This design was run with a modified .lib file in place of the original IHP SG13G2 PDK's. Gate delays, capacitances and power were changed (see the excerpt below), so these are not the results of the original IHP SG13G2. The PDK's .lef, .gds and wire RC files are unchanged.

--- src/rtl/frame_rx_pkg.sv ---
// ============================================================================
// frame_rx_pkg: shared types and default frame geometry for the serial link.
// Revision: 1.0
// ============================================================================
`default_nettype none

package frame_rx_pkg;

  // Frame geometry shared with the generator side of the link
  localparam int SIZESRDYN_DEF  = 16;
  localparam int SIZESRSTAT_DEF = 88;

  typedef enum logic [1:0] {
    IDLE    = 2'd0,
    RX_DYN  = 2'd1,
    RX_STAT = 2'd2
  } rx_state_e;

  // Bit counter width, sized to hold the longer of the two words
  function automatic int cntw(input int dyn_w, input int stat_w);
    return $clog2(((dyn_w > stat_w) ? dyn_w : stat_w) + 1);
  endfunction

endpackage

`default_nettype wire

--- src/rtl/rx_shift_reg.sv ---
// ============================================================================
// rx_shift_reg: MSB-first serial-in/parallel-out shift register with clear.
// Revision: 1.0
// ============================================================================
`default_nettype none

module rx_shift_reg
  import frame_rx_pkg::*;
#(
  parameter int WIDTH = SIZESRDYN_DEF
) (
  input  logic             CLK,
  input  logic             RST,
  input  logic             shift_en,
  input  logic             bit_in,
  input  logic             clear,
  output logic [WIDTH-1:0] q
);

  logic [WIDTH-1:0] q_q;
  logic [WIDTH-1:0] q_d;

  // Clear applies first so a clear+shift loads the new bit into an empty register
  always_comb begin
    q_d = q_q;
    if (clear) begin
      q_d = '0;
    end
    if (shift_en) begin
      q_d = {q_d[WIDTH-2:0], bit_in};
    end
  end

  always_ff @(posedge CLK) begin
    if (RST) begin
      q_q <= '0;
    end else begin
      q_q <= q_d;
    end
  end

  assign q = q_q;

endmodule

`default_nettype wire

--- src/rtl/frame_receiver.sv ---
// ============================================================================
// frame_receiver: deserialises dynamic+static frames, strobes words, counts aborts.
// Revision: 1.0
// ============================================================================
`default_nettype none

module frame_receiver
  import frame_rx_pkg::*;
#(
  parameter int SIZESRDYN  = SIZESRDYN_DEF,
  parameter int SIZESRSTAT = SIZESRSTAT_DEF,
  parameter int ERRW       = 8
) (
  input  logic                  CLK,
  input  logic                  RST,
  input  logic                  signal_in,
  input  logic                  bit_valid,
  input  logic                  frame_start,
  output logic [SIZESRDYN-1:0]  DYNLATCH,
  output logic [SIZESRSTAT-1:0] STATLATCH,
  output logic                  dyn_valid,
  output logic                  frame_valid,
  output logic                  frame_err,
  output logic [ERRW-1:0]       err_cnt,
  output logic                  busy
);

  localparam int CNTW = cntw(SIZESRDYN, SIZESRSTAT);

  rx_state_e             state_q, state_d;
  logic [CNTW-1:0]       cnt_q, cnt_d;
  logic [SIZESRDYN-1:0]  dynlatch_q;
  logic [SIZESRSTAT-1:0] statlatch_q;
  logic                  dyn_valid_q, frame_valid_q, frame_err_q;
  logic [ERRW-1:0]       err_cnt_q;

  logic                  dyn_shift_d, dyn_clr_d, stat_shift_d, stat_clr_d;
  logic                  dyn_load_d, stat_load_d, err_d;
  logic [SIZESRDYN-1:0]  dyn_sr;
  logic [SIZESRSTAT-1:0] stat_sr;
  logic                  unused_msbs;

  rx_shift_reg #(.WIDTH(SIZESRDYN)) u_dyn_sr (
    .CLK      (CLK),
    .RST      (RST),
    .shift_en (dyn_shift_d),
    .bit_in   (signal_in),
    .clear    (dyn_clr_d),
    .q        (dyn_sr)
  );

  rx_shift_reg #(.WIDTH(SIZESRSTAT)) u_stat_sr (
    .CLK      (CLK),
    .RST      (RST),
    .shift_en (stat_shift_d),
    .bit_in   (signal_in),
    .clear    (stat_clr_d),
    .q        (stat_sr)
  );

  // The MSB of each register is shifted out on the completing beat, never read
  assign unused_msbs = dyn_sr[SIZESRDYN-1] ^ stat_sr[SIZESRSTAT-1];

  always_comb begin
    state_d      = state_q;
    cnt_d        = cnt_q;
    dyn_shift_d  = 1'b0;
    dyn_clr_d    = 1'b0;
    stat_shift_d = 1'b0;
    stat_clr_d   = 1'b0;
    dyn_load_d   = 1'b0;
    stat_load_d  = 1'b0;
    err_d        = 1'b0;
    if (bit_valid) begin
      if (frame_start) begin
        // Any start beat opens a new frame; mid-frame it also aborts the old one
        err_d       = (state_q != IDLE);
        dyn_clr_d   = 1'b1;
        dyn_shift_d = 1'b1;
        cnt_d       = CNTW'(1);
        state_d     = RX_DYN;
      end else begin
        case (state_q)
          RX_DYN: begin
            dyn_shift_d = 1'b1;
            if (cnt_q == CNTW'(SIZESRDYN - 1)) begin
              dyn_load_d = 1'b1;
              stat_clr_d = 1'b1;
              cnt_d      = '0;
              state_d    = RX_STAT;
            end else begin
              cnt_d = cnt_q + CNTW'(1);
            end
          end
          RX_STAT: begin
            stat_shift_d = 1'b1;
            if (cnt_q == CNTW'(SIZESRSTAT - 1)) begin
              stat_load_d = 1'b1;
              cnt_d       = '0;
              state_d     = IDLE;
            end else begin
              cnt_d = cnt_q + CNTW'(1);
            end
          end
          default: begin
            state_d = IDLE;
          end
        endcase
      end
    end
  end

  always_ff @(posedge CLK) begin
    if (RST) begin
      state_q       <= IDLE;
      cnt_q         <= '0;
      dynlatch_q    <= '0;
      statlatch_q   <= '0;
      dyn_valid_q   <= 1'b0;
      frame_valid_q <= 1'b0;
      frame_err_q   <= 1'b0;
      err_cnt_q     <= '0;
    end else begin
      state_q       <= state_d;
      cnt_q         <= cnt_d;
      dyn_valid_q   <= dyn_load_d;
      frame_valid_q <= stat_load_d;
      frame_err_q   <= err_d;
      if (dyn_load_d) begin
        dynlatch_q <= {dyn_sr[SIZESRDYN-2:0], signal_in};
      end
      if (stat_load_d) begin
        statlatch_q <= {stat_sr[SIZESRSTAT-2:0], signal_in};
      end
      if (err_d && (err_cnt_q != {ERRW{1'b1}})) begin
        err_cnt_q <= err_cnt_q + ERRW'(1);
      end
    end
  end

  assign DYNLATCH    = dynlatch_q;
  assign STATLATCH   = statlatch_q;
  assign dyn_valid   = dyn_valid_q;
  assign frame_valid = frame_valid_q;
  assign frame_err   = frame_err_q;
  assign err_cnt     = err_cnt_q;
  assign busy        = (state_q != IDLE);

endmodule

`default_nettype wire

--- config.mk ---
export PLATFORM = ihp-sg13g2
export DESIGN_NAME = frame_receiver
export DESIGN_NICKNAME = d
export VERILOG_FILES = /design/src/rtl/frame_rx_pkg.sv /design/src/rtl/rx_shift_reg.sv /design/src/rtl/frame_receiver.sv
export SDC_FILE = /design/constraint.sdc
export NUM_CORES = 1
export LEC_CHECK = 0
export BUFFER_PORTS_ARGS = -buffer_cell sg13g2_buf_2
export CELL_PAD_IN_SITES_DETAIL_PLACEMENT = 1
export CELL_PAD_IN_SITES_GLOBAL_PLACEMENT = 1
export CORE_ASPECT_RATIO = 0.8
export CORE_MARGIN = 20
export CORE_UTILIZATION = 51
export DETAILED_ROUTE_END_ITERATION = 12
export LIB_FILES = /design/modified/sg13g2_stdcell_typ_1p20V_25C.lib
export PLACE_DENSITY = 0.84
export SETUP_SLACK_MARGIN = 0.1
export SLEW_MARGIN = 20
export SYNTH_ARGS = -nofsm -noshare
export SYNTH_HDL_FRONTEND = slang
export SYNTH_HIERARCHICAL = 1
export SYNTH_SLANG_ARGS = --single-unit
--- constraint.sdc ---
create_clock -name CLK -period 2.8 [get_ports CLK]
set_input_delay 0.14 -clock CLK [delete_from_list [all_inputs] [get_ports CLK]]
set_output_delay 0.14 -clock CLK [all_outputs]
set_load 0.005 [all_outputs]
--- ihp-sg13g2_excerpts/config.mk ---
# From ihp-sg13g2/config.mk (excerpt)
# The design's config.mk overrides what is set with ?=.
export DONT_USE_CELLS += \
sg13g2_lgcp_1 \
sg13g2_sighold \
sg13g2_slgcp_1 \
sg13g2_dfrbp_2
export MIN_ROUTING_LAYER    ?= Metal2
export MAX_ROUTING_LAYER    ?= Metal5
--- ihp-sg13g2_excerpts/tech.lef ---
# From ihp-sg13g2/lef/sg13g2_tech.lef (excerpt)
LAYER Metal2
  TYPE ROUTING ;
  DIRECTION VERTICAL ;
  PITCH 0.48 ;
  WIDTH 0.20 ;
END Metal2
LAYER Metal3
  TYPE ROUTING ;
  DIRECTION HORIZONTAL ;
  PITCH 0.42 ;
  WIDTH 0.20 ;
END Metal3
LAYER Metal4
  TYPE ROUTING ;
  DIRECTION VERTICAL ;
  PITCH 0.48 ;
  WIDTH 0.20 ;
END Metal4
LAYER Metal5
  TYPE ROUTING ;
  DIRECTION HORIZONTAL ;
  PITCH 0.42 ;
  WIDTH 0.20 ;
END Metal5
# From ihp-sg13g2/lef/sg13g2_stdcell.lef (excerpt)
SITE CoreSite
  CLASS CORE ;
  SIZE 0.48 BY 3.78 ;
END CoreSite
--- ihp-sg13g2_excerpts/setRC.tcl ---
# From ihp-sg13g2/setRC.tcl (excerpt)
# kohm/um and pF/um, for estimates until the routed wires are extracted.
set_layer_rc -layer Metal2 -resistance 2.53519E-03 -capacitance 1.69121E-04
set_layer_rc -layer Metal3 -resistance 1.54329E-03 -capacitance 1.82832E-04
set_layer_rc -layer Metal4 -resistance 6.31424E-04 -capacitance 1.66454E-04
set_layer_rc -layer Metal5 -resistance 6.84051E-04 -capacitance 8.57431E-05
set_wire_rc -signal -resistance 2.07259E-03 -capacitance 1.73072E-04
set_wire_rc -clock -resistance 2.48603E-03 -capacitance 1.44812E-04
--- ihp-sg13g2_excerpts/modified/cells.lib ---
/* Modified .lib (not the original IHP SG13G2 values) */
/* An excerpt, not the whole library; the values are the modified ones that the flow read. Cells:
   for some kinds of gate, the type with the most total area after synthesis of the first run. Some
   cells of the worst setup path after synthesis of the first run are included. Delay tables are
   given for some arcs of that path, cut to the rows and columns near its slews and loads. Of an
   arc's conditions, only those that set its delay on the path are kept. Further tables are
   examples, with their first few index points only. Everything else is left out. */
/* /design/modified/sg13g2_stdcell_typ_1p20V_25C.lib (modified) */
library (sg13g2_stdcell_typ_1p20V_25C) {
  delay_model : table_lookup;
  capacitive_load_unit (1,pf);
  leakage_power_unit : "1pW";
  time_unit : "1ns";
  voltage_unit : "1V";
  nom_voltage : 1.2;
  power_lut_template (POWER_7x7ds1) {
    variable_1 : input_transition_time;
    variable_2 : total_output_net_capacitance;
  }
  lu_table_template (TIMING_DELAY_7x7ds1) {
    variable_1 : input_net_transition;
    variable_2 : total_output_net_capacitance;
  }
  power_lut_template (passive_POWER_7x1ds1) {
    variable_1 : input_transition_time;
  }
  cell (sg13g2_a21oi_1) {
    area : 9.072;
    cell_leakage_power : 115.622;
    pin (Y) {
      direction : "output";
      function : "!((A1*A2)+B1)";
      internal_power () {
        related_pin : "B1";
        rise_power (POWER_7x7ds1) {
          index_1 ("0.0186, 0.0966, 0.174");
          index_2 ("0.001, 0.0234, 0.039");
          values ( \
            "0.00178587, 0.00214219, 0.00210932", \
            "0.00173854, 0.00194401, 0.00198226", \
            "0.00186117, 0.00188305, 0.00193043" \
          );
        }
      }
    }
    pin (A1) {
      direction : "input";
      capacitance : 0.00319476;
      rise_capacitance : 0.00316508;
      fall_capacitance : 0.00322444;
    }
    pin (A2) {
      direction : "input";
      capacitance : 0.00323246;
      rise_capacitance : 0.00328157;
      fall_capacitance : 0.00318335;
    }
    pin (B1) {
      direction : "input";
      capacitance : 0.00305099;
      rise_capacitance : 0.00312573;
      fall_capacitance : 0.00297626;
    }
  }
  cell (sg13g2_a21oi_2) {
    area : 14.5152;
    pin (Y) {
      direction : "output";
      function : "!((A1*A2)+B1)";
      timing () {
        related_pin : "B1";
        timing_sense : negative_unate;
        timing_type : combinational;
        when : "(A1 * !A2)";
        cell_fall (TIMING_DELAY_7x7ds1) {
          index_1 ("0.0186, 0.0966");
          index_2 ("0.001, 0.0468");
          values ( \
            "0.0178361, 0.0657797", \
            "0.0351215, 0.106789" \
          );
        }
      }
    }
    pin (A1) {
      direction : "input";
      capacitance : 0.00616182;
      rise_capacitance : 0.0061036;
      fall_capacitance : 0.00622004;
    }
    pin (A2) {
      direction : "input";
      capacitance : 0.0064451;
      rise_capacitance : 0.00654164;
      fall_capacitance : 0.00634855;
    }
    pin (B1) {
      direction : "input";
      capacitance : 0.00597852;
      rise_capacitance : 0.00612855;
      fall_capacitance : 0.00582847;
    }
  }
  cell (sg13g2_and3_1) {
    area : 12.7008;
    cell_leakage_power : 149.595;
    pin (X) {
      direction : "output";
      function : "(A*B*C)";
      timing () {
        related_pin : "A";
        timing_sense : positive_unate;
        timing_type : combinational;
        cell_rise (TIMING_DELAY_7x7ds1) {
          index_1 ("0.0186, 0.0966");
          index_2 ("0.001, 0.0234, 0.039");
          values ( \
            "0.0728193, 0.134061, 0.169672", \
            "0.098577, 0.160233, 0.196076" \
          );
        }
      }
    }
    pin (A) {
      direction : "input";
      capacitance : 0.00324572;
      rise_capacitance : 0.00323661;
      fall_capacitance : 0.00325482;
    }
    pin (B) {
      direction : "input";
      capacitance : 0.00321844;
      rise_capacitance : 0.00327236;
      fall_capacitance : 0.00316453;
    }
    pin (C) {
      direction : "input";
      capacitance : 0.00322877;
      rise_capacitance : 0.00329806;
      fall_capacitance : 0.00315949;
    }
  }
  cell (sg13g2_buf_2) {
    area : 9.072;
    cell_leakage_power : 148.867;
    pin (X) {
      direction : "output";
      function : "A";
    }
    pin (A) {
      direction : "input";
      capacitance : 0.00261926;
      rise_capacitance : 0.002663;
      fall_capacitance : 0.00257552;
    }
  }
  cell (sg13g2_buf_8) {
    area : 23.5872;
    pin (X) {
      direction : "output";
      function : "A";
      timing () {
        related_pin : "A";
        timing_sense : positive_unate;
        timing_type : combinational;
        cell_rise (TIMING_DELAY_7x7ds1) {
          index_1 ("0.0186, 0.0966");
          index_2 ("0.001, 0.1872, 0.312");
          values ( \
            "0.0564291, 0.129998, 0.174304", \
            "0.0946153, 0.169372, 0.213527" \
          );
        }
      }
    }
    pin (A) {
      direction : "input";
      capacitance : 0.00856578;
      rise_capacitance : 0.00870885;
      fall_capacitance : 0.00842272;
    }
  }
  cell (sg13g2_dfrbpq_1) {
    area : 48.9888;
    cell_leakage_power : 714.722;
    pin (Q) {
      direction : "output";
      function : "IQ";
      timing () {
        related_pin : "CLK";
        timing_sense : non_unate;
        timing_type : rising_edge;
        cell_rise (TIMING_DELAY_7x7ds1) {
          index_1 ("0.0186, 0.0966");
          index_2 ("0.001, 0.0234, 0.039");
          values ( \
            "0.157875, 0.223772, 0.267521", \
            "0.195822, 0.262299, 0.306165" \
          );
        }
      }
    }
    pin (CLK) {
      direction : "input";
      capacitance : 0.00368367;
      rise_capacitance : 0.00394924;
      fall_capacitance : 0.00337385;
      internal_power () {
        rise_power (passive_POWER_7x1ds1) {
          index_1 ("0.0186, 0.0966, 0.174");
          values ( \
            "0.0058548, 0.00565007, 0.00566406" \
          );
        }
      }
    }
    pin (D) {
      direction : "input";
      capacitance : 0.00188809;
      rise_capacitance : 0.00187467;
      fall_capacitance : 0.00190153;
    }
    pin (RESET_B) {
      direction : "input";
      capacitance : 0.00676526;
      rise_capacitance : 0.00677846;
      fall_capacitance : 0.00675425;
    }
    ff (IQ,IQN) {
      clear : "RESET_B'";
      clocked_on : "CLK";
      next_state : "D";
    }
  }
  cell (sg13g2_inv_1) {
    area : 5.4432;
    cell_leakage_power : 73.0837;
    pin (Y) {
      direction : "output";
      function : "!(A)";
    }
    pin (A) {
      direction : "input";
      capacitance : 0.00369901;
      rise_capacitance : 0.00376577;
      fall_capacitance : 0.00363227;
    }
  }
  cell (sg13g2_inv_4) {
    area : 10.8864;
    pin (Y) {
      direction : "output";
      function : "!(A)";
      timing () {
        related_pin : "A";
        timing_sense : negative_unate;
        timing_type : combinational;
        cell_rise (TIMING_DELAY_7x7ds1) {
          index_1 ("0.0186, 0.0966");
          index_2 ("0.001, 0.0936, 0.156");
          values ( \
            "0.0138693, 0.07006, 0.106087", \
            "0.0257848, 0.105264, 0.142685" \
          );
        }
      }
    }
    pin (A) {
      direction : "input";
      capacitance : 0.0144752;
      rise_capacitance : 0.0147348;
      fall_capacitance : 0.0142155;
    }
  }
  cell (sg13g2_mux2_1) {
    area : 18.144;
    cell_leakage_power : 362.118;
    pin (X) {
      direction : "output";
      function : "(!S*A0)+(S*A1)";
      timing () {
        related_pin : "A0";
        timing_sense : positive_unate;
        timing_type : combinational;
        cell_rise (TIMING_DELAY_7x7ds1) {
          index_1 ("0.0186, 0.0966, 0.174");
          index_2 ("0.001, 0.0234, 0.039");
          values ( \
            "0.0956479, 0.181146, 0.234887", \
            "0.138643, 0.224544, 0.278402", \
            "0.167901, 0.254883, 0.308914" \
          );
        }
      }
    }
    pin (A0) {
      direction : "input";
      capacitance : 0.00325324;
      rise_capacitance : 0.00330292;
      fall_capacitance : 0.00320355;
    }
    pin (A1) {
      direction : "input";
      capacitance : 0.00337499;
      rise_capacitance : 0.00342447;
      fall_capacitance : 0.00332551;
    }
    pin (S) {
      direction : "input";
      capacitance : 0.00590886;
      rise_capacitance : 0.00596301;
      fall_capacitance : 0.00585472;
    }
  }
  cell (sg13g2_nand2_1) {
    area : 7.2576;
    cell_leakage_power : 64.9965;
    pin (Y) {
      direction : "output";
      function : "!(A*B)";
      internal_power () {
        related_pin : "B";
        rise_power (POWER_7x7ds1) {
          index_1 ("0.0186, 0.0966, 0.174");
          index_2 ("0.001, 0.0234, 0.039");
          values ( \
            "0.00105498, 0.00113478, 0.00112143", \
            "0.000972477, 0.00106115, 0.00106396", \
            "0.0010354, 0.0010278, 0.00104787" \
          );
        }
      }
    }
    pin (A) {
      direction : "input";
      capacitance : 0.0031168;
      rise_capacitance : 0.00316185;
      fall_capacitance : 0.00307176;
    }
    pin (B) {
      direction : "input";
      capacitance : 0.00321637;
      rise_capacitance : 0.00334371;
      fall_capacitance : 0.00308902;
    }
  }
  cell (sg13g2_nand4_1) {
    area : 10.8864;
    pin (Y) {
      direction : "output";
      function : "!(A*B*C*D)";
      timing () {
        related_pin : "D";
        timing_sense : negative_unate;
        timing_type : combinational;
        cell_fall (TIMING_DELAY_7x7ds1) {
          index_1 ("0.0186, 0.0966, 0.174");
          index_2 ("0.001, 0.0234");
          values ( \
            "0.098718, 0.310459", \
            "0.129465, 0.345082", \
            "0.150535, 0.372989" \
          );
        }
      }
    }
    pin (A) {
      direction : "input";
      capacitance : 0.00310071;
      rise_capacitance : 0.00313467;
      fall_capacitance : 0.00306675;
    }
    pin (B) {
      direction : "input";
      capacitance : 0.00325117;
      rise_capacitance : 0.00335554;
      fall_capacitance : 0.00314679;
    }
    pin (C) {
      direction : "input";
      capacitance : 0.0032714;
      rise_capacitance : 0.00338949;
      fall_capacitance : 0.0031533;
    }
    pin (D) {
      direction : "input";
      capacitance : 0.00323929;
      rise_capacitance : 0.00337097;
      fall_capacitance : 0.00310761;
    }
  }
  cell (sg13g2_nor2b_1) {
    area : 9.072;
    pin (Y) {
      direction : "output";
      function : "!(A+!B_N)";
      timing () {
        related_pin : "B_N";
        timing_sense : positive_unate;
        timing_type : combinational;
        cell_rise (TIMING_DELAY_7x7ds1) {
          index_1 ("0.0186, 0.0966, 0.174");
          index_2 ("0.001, 0.0234, 0.039");
          values ( \
            "0.0510423, 0.144271, 0.208026", \
            "0.0748546, 0.168259, 0.23221", \
            "0.0901622, 0.183695, 0.247622" \
          );
        }
      }
    }
    pin (A) {
      direction : "input";
      capacitance : 0.00333277;
      rise_capacitance : 0.00341701;
      fall_capacitance : 0.00324852;
    }
    pin (B_N) {
      direction : "input";
      capacitance : 0.00258316;
      rise_capacitance : 0.00261759;
      fall_capacitance : 0.00254874;
    }
  }
  cell (sg13g2_nor3_1) {
    area : 9.072;
    cell_leakage_power : 68.4606;
    pin (Y) {
      direction : "output";
      function : "!(A+B+C)";
    }
    pin (A) {
      direction : "input";
      capacitance : 0.00343252;
      rise_capacitance : 0.00338595;
      fall_capacitance : 0.00347907;
    }
    pin (B) {
      direction : "input";
      capacitance : 0.00344538;
      rise_capacitance : 0.00343442;
      fall_capacitance : 0.00345634;
    }
    pin (C) {
      direction : "input";
      capacitance : 0.00330459;
      rise_capacitance : 0.00339285;
      fall_capacitance : 0.00321633;
    }
  }
  cell (sg13g2_o21ai_1) {
    area : 9.072;
    cell_leakage_power : 146.902;
    pin (Y) {
      direction : "output";
      function : "!((A1+A2)*B1)";
      timing () {
        related_pin : "A1";
        timing_sense : negative_unate;
        timing_type : combinational;
        cell_rise (TIMING_DELAY_7x7ds1) {
          index_1 ("0.0186, 0.0966");
          index_2 ("0.001, 0.0234, 0.039");
          values ( \
            "0.0641678, 0.214682, 0.317745", \
            "0.0915344, 0.245791, 0.349125" \
          );
        }
      }
    }
    pin (A1) {
      direction : "input";
      capacitance : 0.00343898;
      rise_capacitance : 0.00353346;
      fall_capacitance : 0.0033445;
    }
    pin (A2) {
      direction : "input";
      capacitance : 0.00340741;
      rise_capacitance : 0.00359809;
      fall_capacitance : 0.00321673;
    }
    pin (B1) {
      direction : "input";
      capacitance : 0.00327382;
      rise_capacitance : 0.00336561;
      fall_capacitance : 0.00318203;
    }
  }
  cell (sg13g2_or2_1) {
    area : 9.072;
    pin (X) {
      direction : "output";
      function : "(A+B)";
      timing () {
        related_pin : "A";
        timing_sense : positive_unate;
        timing_type : combinational;
        cell_rise (TIMING_DELAY_7x7ds1) {
          index_1 ("0.0186, 0.0966");
          index_2 ("0.001, 0.0234, 0.039");
          values ( \
            "0.0687674, 0.149256, 0.202244", \
            "0.114107, 0.195234, 0.248287" \
          );
        }
      }
    }
    pin (A) {
      direction : "input";
      capacitance : 0.00269094;
      rise_capacitance : 0.00268064;
      fall_capacitance : 0.00270123;
    }
    pin (B) {
      direction : "input";
      capacitance : 0.00250386;
      rise_capacitance : 0.00256037;
      fall_capacitance : 0.00244734;
    }
  }
  cell (sg13g2_or3_1) {
    area : 12.7008;
    cell_leakage_power : 188.981;
    pin (X) {
      direction : "output";
      function : "(A+B+C)";
    }
    pin (A) {
      direction : "input";
      capacitance : 0.00282771;
      rise_capacitance : 0.00283924;
      fall_capacitance : 0.00281619;
    }
    pin (B) {
      direction : "input";
      capacitance : 0.00275512;
      rise_capacitance : 0.00279517;
      fall_capacitance : 0.00271506;
    }
    pin (C) {
      direction : "input";
      capacitance : 0.00261936;
      rise_capacitance : 0.00272434;
      fall_capacitance : 0.00251439;
    }
  }
  cell (sg13g2_tiehi) {
    area : 7.2576;
    cell_leakage_power : 66.776;
    pin (L_HI) {
      direction : "output";
      function : "1";
    }
  }
  cell (sg13g2_xor2_1) {
    area : 14.5152;
    cell_leakage_power : 158.943;
    pin (X) {
      direction : "output";
      function : "(A^B)";
      timing () {
        related_pin : "A";
        timing_sense : non_unate;
        timing_type : combinational;
        cell_rise (TIMING_DELAY_7x7ds1) {
          index_1 ("0.0186, 0.0966, 0.174");
          index_2 ("0.001, 0.0234, 0.039");
          values ( \
            "0.0534408, 0.173507, 0.25574", \
            "0.079479, 0.203628, 0.286129", \
            "0.0954135, 0.228983, 0.312175" \
          );
        }
      }
    }
    pin (A) {
      direction : "input";
      capacitance : 0.00821574;
      rise_capacitance : 0.00831352;
      fall_capacitance : 0.00811794;
    }
    pin (B) {
      direction : "input";
      capacitance : 0.00734392;
      rise_capacitance : 0.00745998;
      fall_capacitance : 0.00722786;
    }
  }
}
(results with the modified .lib)
# The excerpt's cells in the synthesized netlist of the first run

Instances and area:

| cell type                     | number | total area (um^2) |
|---|---|---|
| dfrbpq_1                      | 228    | 11169.4 |
| a21oi_1                       | 179    | 1623.9 |
| nand2_1                       | 138    | 1001.5 |
| o21ai_1                       | 103    | 934.4 |
| a21oi_2                       | 40     | 580.6 |
| buf_2                         | 46     | 417.3 |
| buf_8                         | 6      | 141.5 |
| nor3_1                        | 10     | 90.7 |
| nor2b_1                       | 9      | 81.6 |
| or3_1                         | 5      | 63.5 |
| mux2_1                        | 3      | 54.4 |
| and3_1                        | 4      | 50.8 |
| inv_1                         | 8      | 43.5 |
| nand4_1                       | 4      | 43.5 |
| or2_1                         | 4      | 36.3 |
| inv_4                         | 2      | 21.8 |
| tiehi                         | 3      | 21.8 |
| xor2_1                        | 1      | 14.5 |
| types not in the excerpt (16) | 268    | 2708.9 |
| all cells                     | 1061   | 19100.2 |

# Cell delays on the worst setup path before layout of the first run

No wires, ideal clock.

Kind: register -> register
Clock arrival at the launching flip-flop: 0.0000 ns

Arcs:

| cell type | pins     | edges        | slew at the input (ns) | fanout | output load (pF) | cell delay (ns) |
|---|---|---|---|---|---|---|
| dfrbpq_1  | CLK to Q | rise to rise | 0.0000                 | 1      | 0.0027           | 0.1537 |
| buf_2     | A to X   | rise to rise | 0.0238                 | 6      | 0.0262           | 0.0981 |
| nor2b_1   | B_N to Y | rise to rise | 0.0647                 | 2      | 0.0070           | 0.0900 |
| nand4_1   | D to Y   | rise to fall | 0.0554                 | 1      | 0.0036           | 0.1375 |
| buf_4     | A to X   | fall to fall | 0.1000                 | 9      | 0.0384           | 0.1286 |
| inv_4     | A to Y   | fall to rise | 0.0462                 | 8      | 0.0321           | 0.0397 |
| buf_8     | A to X   | rise to rise | 0.0368                 | 11     | 0.0354           | 0.0790 |
| or2_1     | A to X   | rise to rise | 0.0321                 | 1      | 0.0039           | 0.0869 |
| buf_4     | A to X   | rise to rise | 0.0332                 | 6      | 0.0306           | 0.1040 |
| buf_16    | A to X   | rise to rise | 0.0482                 | 10     | 0.0739           | 0.0856 |
| buf_16    | A to X   | rise to rise | 0.0337                 | 10     | 0.0613           | 0.0760 |
| a21oi_2   | B1 to Y  | rise to fall | 0.0300                 | 1      | 0.0019           | 0.0214 |

Data arrival time: 1.1005 ns
Data required time: 2.6780 ns
Setup slack: 1.5775 ns

(results with the modified .lib)
==> impl_metrics.toml, run 1 <==
[status]
status = "complete, no violations"

[worst_setup_path]
worstSetupStartpointType = "flop"
path_cells = "nor2b_2 > nand4_1 > buf_1 > buf_1 > o21ai_1 > a21oi_1"
critPathArrivalTime_ns = 2.06
setup.worst_path.class = "flop to flop"
slowest_stage = "nand4_1"
cp.required_ns = 2.97
cp-end-kind = "flop"
slowest_delay_ns = 0.67
cp_max_fo = 8
path_common_cell = "buf_1"

[clock_network]
tritoncts = "done"
clock_tree.htree_level_count = 3
cts_made_buffers = 38
ctsHoldBuffers = 0
cts_root_buffer = "buf_8"
postCtsSetupRepairBufs = 0
clk_pin_slew_ns = 0.03
clk_latency_ns = 0.30
cts_buffer_depth = 3
cts.sinks = 226
ctsResizeCount = 0

[placement]
port-buffer-count = 120
gp_congestion = 0.508
dp.final_hpwl_um = 28400

[timing]
worstMarginPinSlew_ns = 0.794
drv_slew = 0
slew_headroom = 0.683
finalSetupViolCount = 0
finalCriticalPeriod_ns = 1.89
drv_fanout = 0
hold_viol = 0
min_period_over_period = 0.676
max_freq_mhz = 529
fin_skew_ns = 0.00614
rsz0062_at_grt = "false"
finalSetupTns_ns = 0

[final_layout]
layout_common_cells = "226 x dfrbpq_1, 226 x tiehi, 177 x a21oi_1"
register_area_um2 = 11100
drive_gt1_frac = 0.142
nFillCells = 2299
syn2layout_area_growth_pct = 21.9
finish.utilization = 0.646
multiInputGateArea_um2 = 6570
n_antenna_cell = 0
nets = 1479

[detailed_routing]
wl_per_cell_um = 25.4
drt_wl_total_um = 37500
ant_nets = 0
drc = 0
firstDrtPassIters = 4
num_vias = 8096
drt-initial-drc-count = 307
avgViaCountPerCell = 5.49

[floorplan]
core_um2 = 35800
die_w_um = 256
dieArea_um2 = 54300
io_pins = 121
rows = 44
taps = 0
chipHeight_um = 212
initial_core_util = 0.530

[power]
p_leak_uw = 0.859
power.density_nw_per_um2 = 209
vdd_drop_max_mv = 3.23

[global_route]
grt_pass1_wl_um = 59800
overflow = 0
antenna_found_initial = 0
groute.usage.overall = 0.0914
grt_start_max_net_pins = 9
grt_pass1_vias = 8915

[min_path]
hold_path.class = "input pin to flop"

[logic_synthesis]
syn_inst = 1053
ys.warnings.count = 5
syn_avg_cell_area_um2 = 18.0
syn-cell-area_um2 = 19000

[run]
maxCapViolCount = 0
==> sequential cells by signal, indices dropped and copies added (netlist names) <==
signal,cells
DYNLATCH,16
u_dyn_sr/q,15
STATLATCH,88
frame_err,1
state_q,2
dyn_valid,1
u_stat_sr/q,87
cnt_q,7
err_cnt,8
frame_valid,1
==> critical path: cells and delay by family (launching register included) <==
family | cells | cell delay [ns]
AOI/OAI and AO/OA | 2 | 0.22
buffers and inverters | 2 | 0.49
DFF | 1 | 0.25
and+or+nand+nor | 2 | 0.80
==> through the flow <==
step / cell area (um^2) / hold WS [ns] / power, uW / worst slack, ns / instances
final: 23100 / 0.0805 / 4830 / 0.908 / 1476
after global routing: 23100 / 0.0544 / 5010 / 0.737 / 1476
after CTS: 23100 / 0.0556 / 4860 / 0.887 / 1476
after detailed placement: 21400 / 0.282 / 2490 / 0.894 / 1434
after global placement: 21400 / 0.278 / 2480 / 0.972 / 1434
after floorplan: 20600 / 0.250 / 2470 / 1.58 / 1276
==> area by class of cell <==
type                    count  share of cell area
clock inverters             1            0.000786
repair buffers            254              0.0892
clock buffers              41              0.0720
inverters                  11             0.00314
tie cells                 226              0.0710
flip-flops and latches    226               0.479
multi-input cells         717               0.284
==> worst paths after layout <==
check / start / slack (ns) / to / depth (start not counted)
worst max-delay path: state_q[1] / 0.91 / STATLATCH[42] / 6
worst min-delay path: signal_in / 0.08 / DYNLATCH[0] / 3
worst max register to register: state_q[1] / 0.91 / STATLATCH[42] / 6
worst min register to register: err_cnt[7] / 0.28 / err_cnt[7] / 2
==> per-layer routing <==
metal | up-vias | routed length (um) | track usage
Metal5 | - | 7 | 0
Metal4 | 2 | 144 | 0
Metal3 | 38 | 15900 | 0.141
Metal2 | 3658 | 21400 | 0.235
Metal1 | 4398 | - | -
==> report_power, final <==
group          switching (uW)  internal (uW)
clock                    1080           1280
sequential               3.27           2320
combinational             133           18.7
total                    1220           3610
(Power assumes the default switching activity.)
==> run 2: changes to the inputs <==
- ABC_AREA: default -> 1
- CORE_UTILIZATION: 51 -> 47
- PLACE_DENSITY: 0.84 -> 0.79
- clock period: 2.8 -> 1.76 ns (I/O delays scaled with it)
(results with the modified .lib)
==> run 2 against run 1 <==
Against the previous run:
- combinational power increased by 36%
- worst hold slack gained 0.0063 ns
- via count increased by 7.9%
- final area is 10% higher
- largest cell class unchanged
- first-iteration DRC count decreased by 14%
- core utilization fell by 7.1 points
- clock power is 61% higher
- critical path type unchanged
- power up 59%
- final cell count grew 26%
- worst setup slack worse by 0.63 ns
- wire length increased by 3.2%
==> impl_metrics.toml, run 2 <==
[status]
status = "complete, no violations"

[floorplan]
taps = 0
core_um2 = 44300
io_pins = 121
initial_core_util = 0.487
dieArea_um2 = 64700
chipHeight_um = 231
die_w_um = 279
rows = 49

[timing]
drv_slew = 0
drv_fanout = 0
max_freq_mhz = 674
slew_headroom = 0.842
worstMarginPinSlew_ns = 0.396
hold_viol = 0
rsz0062_at_grt = "false"
min_period_over_period = 0.843
fin_skew_ns = 0.00796
finalSetupViolCount = 0
finalCriticalPeriod_ns = 1.48
finalSetupTns_ns = 0

[detailed_routing]
num_vias = 8734
wl_per_cell_um = 20.8
avgViaCountPerCell = 4.70
drc = 0
ant_nets = 0
firstDrtPassIters = 4
drt-initial-drc-count = 264
drt_wl_total_um = 38700

[final_layout]
fin_cells = 1858
drive_gt1_frac = 0.259
nFillCells = 3140
nets = 1861
layout_commonest_cell = "nor2_1"
layout_common_cells = "457 x nor2_1, 226 x dfrbpq_1, 226 x tiehi"
largest_reg_flops = 88
syn2layout_area_growth_pct = 18.0
n_antenna_cell = 0

[clock_network]
tritoncts = "done"
clock_tree.htree_level_count = 3
clk_pin_slew_ns = 0.03
cts_root_buffer = "buf_8"
clk_latency_ns = 0.30
cts_made_buffers = 38
cts_buffer_depth = 3
cts.sinks = 226

[worst_setup_path]
crit_start = "cnt_q[0]"
r2r_cells = 13
setup.worst_path.class = "flop to flop"
worstSetupStartpointType = "flop"
critPathArrivalTime_ns = 1.67
slowest_stage = "buf_1"
cp.required_ns = 1.95
r2r-end = "u_stat_sr/q[48]"
cp-end-kind = "flop"
slowest_delay_ns = 0.23
setup.worst_path.end = "u_stat_sr/q[48]"
ff2ff_setup_slack_ns = 0.28
path_delay_family = "buffers and inverters"
reg2reg_from = "cnt_q[0]"
path_cells = "nand2_2 > nor2_1 > inv_1 > nor2_2 > nand2_2 > nor2_2 > buf_1 > buf_1 > nor2_1 > inv_1 > nor2_1 > nor2_2 > inv_2"
path_buf_inv = 5
cp.depth = 13
cp_max_fo = 8

[global_route]
overflow = 0
grt_pass1_vias = 9754
grt_pass1_wl_um = 62500
antenna_found_initial = 0
grt_start_max_net_pins = 9
groute.usage.overall = 0.0792

[logic_synthesis]
ys.warnings.count = 5
syn_inst = 1426
syn_avg_cell_area_um2 = 15.1
syn-cell-area_um2 = 21500

[power]
comb_power_share = 0.027
p_sw_frac = 0.253
p_clk_frac = 0.493
p_switching_uw = 1950
vdd_drop_max_mv = 8.20
power.density_nw_per_um2 = 303
cellInternalPower_uw = 5750
p_leak_uw = 1.24
seq_power_share = 0.481

[placement]
dpl.cell_count = 1814
port-buffer-count = 120
gp_congestion = 0.490
dp.final_hpwl_um = 30200

[min_path]
hold_path.class = "input pin to flop"

[run]
maxCapViolCount = 0
[run 2: layer usage]
metal	wire, um	track usage	share of wire	vias up
Metal3	16200	0.123	0.42	21
Metal5	0	0	0	-
Metal4	118	0	0.0030	0
Metal1	-	-	-	4965
Metal2	22400	0.201	0.58	3748
[run 2: worst register-to-register path, stage by stage (launching register included)]
cell      delay [ns]
dfrbpq_1        0.22
nand2_2         0.09
nor2_1          0.05
inv_1           0.08
nor2_2          0.06
nand2_2         0.07
nor2_2          0.10
buf_1           0.22
buf_1           0.23
nor2_1          0.07
inv_1           0.06
nor2_1          0.04
nor2_2          0.05
inv_2           0.02
[run 2: worst min path at each step]
stage,depth (start not counted),end,from
after floorplan,1,u_dyn_sr/q[0],RST
after global placement,2,STATLATCH[1],u_stat_sr/q[0]
after detailed placement,2,STATLATCH[15],u_stat_sr/q[14]
after CTS,6,cnt_q[6],frame_start
after global routing,6,cnt_q[3],frame_start
final,6,cnt_q[3],frame_start
[run 2: final cells by class]
type                    instances  area [um^2]  share of cell area
repair buffers                230         1950              0.0767
clock buffers                  41         1660              0.0654
clock inverters                 1         18.1            0.000713
inverters                     316         1940              0.0763
tie cells                     226         1640              0.0645
flip-flops and latches        226        11100               0.435
multi-input cells             818         7150               0.281
[run 2: power groups by stage]
| stage | clock network [uW] | logic (uW) | registers [uW] |
|---|---|---|---|
| floorplan | 0 | 152 | 3730 |
| global placement | 0 | 191 | 3740 |
| detailed placement | 0 | 195 | 3740 |
| CTS | 3860 | 198 | 3700 |
| global route | 4050 | 237 | 3700 |
| finish | 3800 | 206 | 3700 |
[run 2: repair_timing]
action,in CTS,in global routing
resized for setup,0,0
endpoints found under the hold margin,6,0
hold buffers,2,0
setup buffers,0,0
[run 2: metrics by stage]
stage	hold slack, ns	utilization	total power (uW)	area, um^2	setup slack [ns]
3_5_place_dp	0.272	0.536	3930	23700	0.274
5_1_grt	0.0840	0.574	7990	25400	0.110
6_report	0.0869	0.574	7710	25400	0.276
2_1_floorplan	0.140	-	3890	23200	0.583
3_3_place_gp	0.270	0.536	3930	23700	0.319
4_1_cts	0.0600	0.574	7760	25400	0.243
==> run 3: changes to the inputs <==
- ABC_AREA: 1 -> 0
- PLACE_DENSITY: 0.79 -> 0.78
- clock period: 1.76 -> 1.45 ns (I/O delays scaled with it)
(results with the modified .lib)
==> run 3 against run 2 <==
Against the previous run:
- first-iteration DRC count shrank 2.3%
- wire length decreased by 3.4%
- worst hold slack worse by 0.043 ns
- worst setup slack got worse by 0.097 ns
==> impl_metrics.toml, run 3 (synthesis gave the netlist of run 1 again) <==
[final_layout]
nFillCells = 2533
n_antenna_cell = 0
layout_common_cells = "226 x tiehi, 218 x dfrbpq_1, 177 x a21oi_1"
largest_reg_flops = 88
syn2layout_area_growth_pct = 24.8
nets = 1518
finish.utilization = 0.607
drive_gt1_frac = 0.173
layout_commonest_cell = "tiehi"

[power]
comb_power_share = 0.033
seq_power_share = 0.480
p_leak_uw = 1.06
p_clk_frac = 0.487
vdd_drop_max_mv = 6.68
p_sw_frac = 0.252
p_switching_uw = 2360
power.density_nw_per_um2 = 396
cellInternalPower_uw = 7000

[timing]
max_freq_mhz = 787
hold_viol = 0
drv_slew = 0
fin_skew_ns = 0.00805
min_period_over_period = 0.876
worstMarginPinSlew_ns = 0.341
drv_fanout = 0
finalCriticalPeriod_ns = 1.27
finalSetupTns_ns = 0
slew_headroom = 0.864
rsz0062_at_grt = "false"
timing.hold.ws_ns = 0.0436
finalSetupViolCount = 0

[worst_setup_path]
r2r_cells = 9
r2r-end = "u_stat_sr/q[22]"
setup.worst_path.class = "flop to flop"
reg2reg_from = "cnt_q[2]"
worstSetupStartpointType = "flop"
cp-end-kind = "flop"
ff2ff_setup_slack_ns = 0.18
critPathArrivalTime_ns = 1.44
cp.required_ns = 1.62
cp_max_fo = 8

[placement]
port-buffer-count = 120
gp_congestion = 0.488
dp.final_hpwl_um = 28800

[floorplan]
chipHeight_um = 220
die_w_um = 265
taps = 0
io_pins = 121
rows = 46
initial_core_util = 0.486
core_um2 = 39000
dieArea_um2 = 58100

[clock_network]
clock_tree.htree_level_count = 3
cts_buffer_depth = 3
tritoncts = "done"
clk_pin_slew_ns = 0.03
cts_made_buffers = 38
cts.sinks = 226
clk_latency_ns = 0.30
cts_root_buffer = "buf_8"

[min_path]
holdPathStages = 3
hold_end = "cnt_q[0]"
hold_path.class = "input pin to flop"
hold_start = "frame_start"

[global_route]
grt_pass1_wl_um = 59400
overflow = 0
grt_pass1_vias = 8970
groute.usage.overall = 0.0847
grt_start_max_net_pins = 9
antenna_found_initial = 0

[detailed_routing]
firstDrtPassIters = 4
avgViaCountPerCell = 5.39
ant_nets = 0
drt_wl_total_um = 37400
num_vias = 8167
drt-initial-drc-count = 258
drc = 0
wl_per_cell_um = 24.7

[status]
status = "complete, no violations"

[run]
maxCapViolCount = 0
## run 3: changes by cell type in the layout (fill, tap and decap cells not counted), moves of 110 or more
cell,delta
a21oi_1,+168
inv_1,-217
nand2_1,+133
nor2_1,-446
nor2_2,-185
nor3_1,-110
## run 3: worst max-delay path by stage
stage | slack [ns] | start | cells after the start | endpoint
6_report | 0.18 | cnt_q[2] | 9 | u_stat_sr/q[22]
5_1_grt | 0.1 | cnt_q[2] | 9 | u_stat_sr/q[24]
4_1_cts | 0.1 | state_q[1] | 8 | u_stat_sr/q[55]
3_5_place_dp | 0.09 | state_q[0] | 9 | u_stat_sr/q[11]
3_3_place_gp | 0.13 | cnt_q[1] | 9 | u_stat_sr/q[12]
2_1_floorplan | 0.23 | state_q[0] | 11 | u_stat_sr/q[53]
## run 3: area by class of cell
class                      count  area [um^2]  area share
inverter                      11         72.6     0.00307
multi-input combinational    717         6570       0.278
clock inverter                 1         18.1    0.000767
timing repair buffer         293         2590       0.110
clock buffer                  41         1660      0.0704
tie                          226         1640      0.0694
sequential                   226        11100       0.469
## run 3: stage by stage
stage	total power, uW	area [um^2]	std cells	setup WS [ns]
after floorplan	4760	20600	1276	0.229
after global placement	4810	21800	1467	0.129
after CTS	9420	23600	1511	0.0965
after global routing	9710	23600	1515	0.0998
after detailed placement	4820	21900	1468	0.0921
final	9360	23600	1515	0.180
## run 3: layer usage
| layer | global-route usage | up-vias | wire length, um | part of all wire |
|---|---|---|---|---|
| Metal1 | - | 4478 | - | - |
| Metal2 | 0.210 | 3641 | 20700 | 0.55 |
| Metal3 | 0.136 | 48 | 16600 | 0.44 |
| Metal4 | 0 | 0 | 175 | 0.0047 |
| Metal5 | 0 | - | 0 | 0 |
## run 3: power groups by stage
| stage | sequential (uW) | clock [uW] | combinational, uW |
|---|---|---|---|
| CTS | 4490 | 4640 | 298 |
| finish | 4490 | 4560 | 310 |
| floorplan | 4520 | 0 | 242 |
| global route | 4490 | 4870 | 351 |
| detailed placement | 4530 | 0 | 295 |
| global placement | 4520 | 0 | 288 |
## run 3: worst max-delay path, stage by stage, from the launching register on
cell,delay (ns)
dfrbpq_2,0.21
and4_1,0.17
nand4_1,0.13
buf_4,0.14
inv_4,0.03
or2_1,0.10
buf_8,0.10
buf_8,0.09
buf_2,0.13
a21oi_1,0.05
## run 3: what timing repair did
action	CTS	global route
resized for setup	6	19
pin swaps	1	2
setup endpoints to repair	40	118
setup buffers	0	4
endpoints found under the hold margin	1	0
hold buffers	1	0
